### src/rtl/fetch_ctrl.sv
// Dual-issue fetch sequencer: owns the fetch PC, drives the synchronous pair ROM,
// buffers returned instruction pairs and hands them to decode over valid/ready.
module fetch_ctrl #(
   parameter logic [31:0] RESET_PC = 32'h0000_0000,
   parameter int          DEPTH    = 2,
   parameter int          ROM_AW   = 10
) (
   input  logic              clk,
   input  logic              rst_n,
   output logic [ROM_AW-1:0] rom_addr,
   input  logic [31:0]       rom_instr1,
   input  logic [31:0]       rom_instr2,
   input  logic              redirect_valid,
   input  logic [31:0]       redirect_pc,
   output logic              out_valid,
   input  logic              out_ready,
   output logic [31:0]       out_pc,
   output logic [31:0]       out_instr1,
   output logic [31:0]       out_instr2,
   output logic              out_valid2,
   output logic              misalign_err
);

   localparam int          PW  = (DEPTH > 1) ? $clog2(DEPTH) : 1;
   localparam int          CW  = $clog2(DEPTH + 1);
   localparam logic [31:0] NOP = 32'h0000_0013;

   logic [31:0]   issue_pc;
   logic [31:0]   inflight_pc;
   logic          inflight;
   logic          inflight_last;
   logic [31:0]   fetch_pc;
   logic          last;
   logic          issue;
   logic          push;
   logic          pop;
   logic [CW:0]   occ;

   logic [31:0]   mem_pc [DEPTH];
   logic [31:0]   mem_i1 [DEPTH];
   logic [31:0]   mem_i2 [DEPTH];
   logic          mem_v2 [DEPTH];
   logic [PW-1:0] rd_ptr;
   logic [PW-1:0] wr_ptr;
   logic [CW-1:0] count;

   // A redirect steers the ROM address in the same cycle so the new target is fetched on that edge.
   assign fetch_pc = redirect_valid ? {redirect_pc[31:2], 2'b00} : issue_pc;
   assign rom_addr = fetch_pc[ROM_AW+1:2];
   assign last     = &rom_addr;

   assign out_valid  = (count != '0) && !redirect_valid;
   assign pop        = out_valid && out_ready;
   assign push       = inflight && !redirect_valid;
   assign occ        = {1'b0, count} + (CW+1)'(inflight) - (CW+1)'(pop);
   assign issue      = redirect_valid || (occ < (CW+1)'(DEPTH));

   assign out_pc     = mem_pc[rd_ptr];
   assign out_instr1 = mem_i1[rd_ptr];
   assign out_instr2 = mem_i2[rd_ptr];
   assign out_valid2 = out_valid && mem_v2[rd_ptr];

   function automatic logic [PW-1:0] ptrNext(input logic [PW-1:0] p);
      return (p == PW'(DEPTH - 1)) ? '0 : p + PW'(1);
   endfunction

   always_ff @(posedge clk or negedge rst_n) begin
      if (!rst_n) begin
         issue_pc      <= RESET_PC;
         inflight      <= 1'b0;
         inflight_last <= 1'b0;
         inflight_pc   <= '0;
         misalign_err  <= 1'b0;
      end else begin
         misalign_err <= redirect_valid && (redirect_pc[1:0] != 2'b00);
         inflight     <= issue;
         if (issue) begin
            inflight_last <= last;
            inflight_pc   <= fetch_pc;
            issue_pc      <= fetch_pc + (last ? 32'd4 : 32'd8);
         end
      end
   end

   // Pair FIFO; a redirect drops everything queued and the killed read is never pushed.
   always_ff @(posedge clk or negedge rst_n) begin
      if (!rst_n) begin
         rd_ptr <= '0;
         wr_ptr <= '0;
         count  <= '0;
         for (int i = 0; i < DEPTH; i++) begin
            mem_pc[i] <= '0;
            mem_i1[i] <= NOP;
            mem_i2[i] <= NOP;
            mem_v2[i] <= 1'b0;
         end
      end else if (redirect_valid) begin
         rd_ptr <= '0;
         wr_ptr <= '0;
         count  <= '0;
      end else begin
         if (push) begin
            mem_pc[wr_ptr] <= inflight_pc;
            mem_i1[wr_ptr] <= rom_instr1;
            mem_i2[wr_ptr] <= rom_instr2;
            mem_v2[wr_ptr] <= !inflight_last;
            wr_ptr         <= ptrNext(wr_ptr);
         end
         if (pop) begin
            rd_ptr <= ptrNext(rd_ptr);
         end
         count <= count + CW'(push) - CW'(pop);
      end
   end

   assert property (@(posedge clk) disable iff (!rst_n)
      !(push && !pop && (count == CW'(DEPTH))));

endmodule

### config.mk
export PLATFORM = asap7
export DESIGN_NAME = fetch_ctrl
export DESIGN_NICKNAME = d
export VERILOG_FILES = /design/src/rtl/fetch_ctrl.sv
export SDC_FILE = /design/constraint.sdc
export NUM_CORES = 1
export LEC_CHECK = 0
export BUFFER_PORTS_ARGS = -buffer_cell BUFx2_ASAP7_75t_R
export CAP_MARGIN = 5
export CORE_UTILIZATION = 38
export CORNER = TC
export DETAILED_ROUTE_END_ITERATION = 7
export GPL_TIMING_DRIVEN = 1
export PLACE_DENSITY = 0.64
export REMOVE_ABC_BUFFERS = 1
export SYNTH_ARGS = -nofsm -noshare
export SYNTH_HDL_FRONTEND = slang
export SYNTH_SLANG_ARGS = --single-unit
### constraint.sdc
# times in ps, capacitances in fF
create_clock -name clk -period 635 [get_ports clk]
set_clock_uncertainty 15 [all_clocks]
set_input_delay 127 -clock clk [delete_from_list [all_inputs] [get_ports clk]]
set_output_delay 127 -clock clk [all_outputs]
set_load 5 [all_outputs]
# Word level (Yosys, flattened, before mapping)
# Index checks and enable logic that the tools add are counted.
[totals]
reg_bits = 265
output_inout_bits = 109
wordCells = 74
[op_classes]
n_addsub = 7
order_cmp = 4
muxes = 29
bitwise_logic = 3
reduce_logical = 15
[op_table]
columns = ["operator", "n"]
rows = [
  ["$mux 32", 11],
  ["$bwmux 64", 3],
  ["$add 32x4->32", 1],
  ["$demux 32 s1", 1],
  ["$mux 1", 10],
  ["$reduce_and 10->1", 1],
  ["$reduce_bool 2->1", 4],
  ["$logic_and 1x1->1", 6],
  ["$ge 2x2->1 const B", 2],
  ["$mux 4", 1],
  ["$not 1->2", 2],
  ["$add 2x1->3", 1],
  ["$lt 3x2->1 const B", 1],
  ["$sub 3x1->3", 1],
  ["$add 1x1->1 const B", 2],
  ["$add 2x1->2", 1],
  ["$bwmux 2", 1],
  ["$logic_not 1->1", 2],
  ["$lt 2x1->1 const B", 1],
  ["$mux 2", 1],
  ["$reduce_and 2->1", 1],
  ["$sub 2x1->2", 1],
  ["$demux 1 s1", 1],
  ["$logic_or 1x1->1", 1],
  ["$not 1->1", 1],
]

# Logic depth before layout (Yosys ltp)
[depth]
word_depth = 6
depth_mapped = 9
depth_no_buf = 7

# Least setup slack after synthesis
# OpenSTA, ideal clock, no wires.
[synth_timing]
path_type = "in2out"
startpoint = "in redirect_valid"
endpoint = "out rom_addr[8]"
arrival_ps = 299.6
required_ps = 493.0
path_slack_ps = 193.4
path_stages = 7
path_buffers = 5
path_cell_list = "BUFx4f -> BUFx3 -> BUFx3 -> NOR2x1 -> AO21x1 -> BUFx2 -> BUFx2"
[synth_between]
elab_chain_cells = 1
[synth_lines]
columns = ["item", "line_no", "source"]
rows = [
  ["start: declaration", "13", "input logic redirect_valid,"],
  ["$mux 32", "48", "assign fetch_pc = redirect_valid ? {redirect_pc[31:2], 2'b00} : issue_pc;"],
  ["end: declaration", "10", "output logic [ROM_AW-1:0] rom_addr,"],
]
# No other way between the ends.

# Worst setup path in the final report
[layout_timing]
startpoint = "reg rd_ptr"
endpoint = "out out_instr2[25]"
[layout_between]
elab_chain_cells = 4
[layout_lines]
columns = ["item", "line_no", "source"]
rows = [
  ["start: declaration", "43", "logic [PW-1:0] rd_ptr;"],
  ["start signal: assignment", "110", "rd_ptr <= ptrNext(rd_ptr);"],
  ["$not 1->2 (implied by the code)", "60", "assign out_instr2 = mem_i2[rd_ptr];"],
  ["$mux 32 (implied by the code) (3 in series)", "60", ""],
  ["end: declaration", "19", "output logic [31:0] out_instr2,"],
]
# No other way between the ends. The select of a mux whose other input is x is not followed.

==> impl_metrics.ini <==
[timing]
final.setup.tns_ps = 0
finalHoldViolCount = 0
fmax_mhz = 1990
worst_slack_ps = 132
slew_viol_final = 0
worst_pin_slew_ps = 318
fin_crit_sh = 0.792
setup_viol = 0
relSlewSlack = 0.00737
min_period_ps = 503
grt_setup_unrepaired = no

[logic_synthesis]
async_flop_share = 1.00
synth_cells = 1364
syn_area_per_cell_um2 = 0.143
synth_ff_type = DFFASRHQNx1
synth_compound_area_frac = 0.211
ys_warn_count = 1
synth_cell_type_count = 40
synth-simple-area-share = 0.211
synthAdderAreaFrac = 0
ys_seq_area_frac = 0.498
synthXorXnorAreaFrac = 0.0107
yosys.area.top_type_share = 0.498
ys_ff_latch = 257
synthTopCellsByArea = DFFASRHQNx1, AO21x1, OA21x2
synth_top_cell_by_area = DFFASRHQNx1
synth_comb_area_leader = compound AO/OA/AOI/OAI gates
syn_area_um2 = 196

[route]
wl_m3_um = 1880
dr_total_vias = 13100
drt-pass1-iter-count = 4
drtIter0Drc = 221
wl_um = 4040
drtAntennaViolNets = 0
via_per_inst = 6.81
wire_per_inst_um = 2.09
drc = 0
m4_length_um = 417
wl_m2_um = 1630

[power_and_ir_drop]
power_mw = 1.81
p_seq_frac = 0.401
p_comb_frac = 0.399
clkPwrFrac = 0.201
ir_drop_v = 0.00294
power_density_nw_per_um2 = 7940
p_switching_mw = 0.648
leakage_nw = 145
p_sw_frac = 0.359
intPower_mw = 1.16

[floorplanning]
die_h_um = 24.7
die_x_um = 24.7
num_rows = 83
core_um2 = 507
num_io_pins = 209
initial_utilization = 0.386
die_area_um2 = 609

[worst_setup_path]
critPathCaptureType = output pin
critPathMaxFanout = 55
start_kind = flip-flop
worstReg2RegStart = inflight
r2r_setup_slack_ps = 271
rr_endpoint = mem_i2[49]
crit_type = flip-flop to output pin
reg2regPathDepth = 5
crit_start = rd_ptr
cp.arrival_ps = 361
critPathRequiredTime_ps = 493

[layout]
stdcell_count = 1930
final_cell_mix = DFFASRHQNx1, TIEHIx1, BUFx2
nNetsFinal = 1857
area_growth_pct = 16.3
final_area_um2 = 227
diodes = 0
drive_gt1_frac = 0.313
n_fill_cell = 2553

[global_route]
grt_max_degree = 131
grt_use_total = 0.0788
grt-ovfl-total = 0
grt_pass1_vias = 12000
grt_pass1_wl_um = 6330

[clock_network]
clock_path_buffers = 3
cts_setup_buffers = 0
cts_tree = done
clk_latency_ps = 86
cts-hold-fix-buffers = 0
clk_pin_slew_ps = 16
htreeDepth = 1
cts_buffers = 16
cts.sinks = 257
ctsResizeCount = 0
clockRootBuffer = BUFx8

[placed_design]
placed_cell_area_um2 = 221
portBuffers = 206
numPlacedInstances = 1905
globalplace.congestion = 0.544
hpwl_um = 2720
preCtsSetupSlack_ps = 150

[status]
status = complete, no violations

[flow_run]
cap_viol_max_count = 0

[hold_path]
hp-class = primary input to asynchronous set/reset pin
-- final cells by class --
cell class | count | area, um2 | share of cell area
Clock buffer | 22 | 5.82 | 0.0256
Clock inverter | 3 | 0.510 | 0.00224
Inverter | 119 | 5.23 | 0.0230
Multi-Input combinational cell | 879 | 84.7 | 0.372
Sequential cell | 257 | 97.4 | 0.428
Tap cell | 166 | 4.84 | 0.0213
Tie cell | 259 | 11.3 | 0.0498
Timing Repair Buffer | 225 | 17.6 | 0.0772
-- flip-flops by register name (all words and copies together) (netlist names) --
signal	flops
mem_pc	60
inflight_last	1
inflight_pc	30
mem_i2	64
misalign_err	1
inflight	1
count	2
mem_i1	64
wr_ptr	1
rd_ptr	1
issue_pc	30
mem_v2	2
-- power by group through the flow --
stage / registers [mW] / logic, mW / clock network (mW)
final: 0.723 / 0.720 / 0.362
after detailed placement: 0.734 / 0.723 / 0
after global routing: 0.732 / 0.759 / 0.383
after floorplan: 0.737 / 0.591 / 0
after global placement: 0.733 / 0.719 / 0
after CTS: 0.725 / 0.726 / 0.370
-- per-stage QoR --
| step | hold slack (ps) | util |
|---|---|---|
| global route | 40.3 | 0.448 |
| detailed placement | 43.1 | 0.436 |
| floorplan | 39.1 | - |
| CTS | 42.6 | 0.448 |
| finish | 42.2 | 0.448 |
| global placement | 42.3 | 0.436 |
-- worst max path at each step --
stage,slack [ps],end
detailed placement,150,issue_pc[25]
floorplan,-305,out_instr1[0]
global placement,156,issue_pc[27]
global route,115,out_pc[3]
CTS,131,out_instr1[0]
finish,132,out_instr2[25]
-- logic make-up after synthesis --
logic type | after synthesis
buf+inv | 226
simple gates | 455
xor+xnor | 13
flops | 257
other cells | 2
compound gates | 411
-- cell usage after synthesis (5+ instances only) --
cell type / n
OR3x1: 15
AND4x1: 11
AND3x1: 16
XOR2x2: 10
AOI21x1: 46
AO21x1: 180
AOI221x1: 6
NAND3x1: 8
AND2x2: 117
BUFx2: 96
OA211x2: 5
NAND2x1: 164
INVx1: 118
OAI21x1: 7
BUFx3: 7
NOR2x1: 111
OA21x2: 154
DFFASRHQNx1: 257
-- critical path: stages, from the launching register on --
cell and delay [ps]:
DFFASRHQNx1 76, BUFx3 61, NAND2x1 41, OA21x2 27, BUFx2 28
-- layer usage --
layer  share of wire  track usage  vias to the layer above
M7                 0            0                        -
M6                 0            0                        0
M5             0.028       0.0160                        0
M4              0.10       0.0218                      108
M3              0.46        0.152                      666
M2              0.40        0.198                     7449
M1                 -            -                     4915
Power figures use the tool's default switching activity.
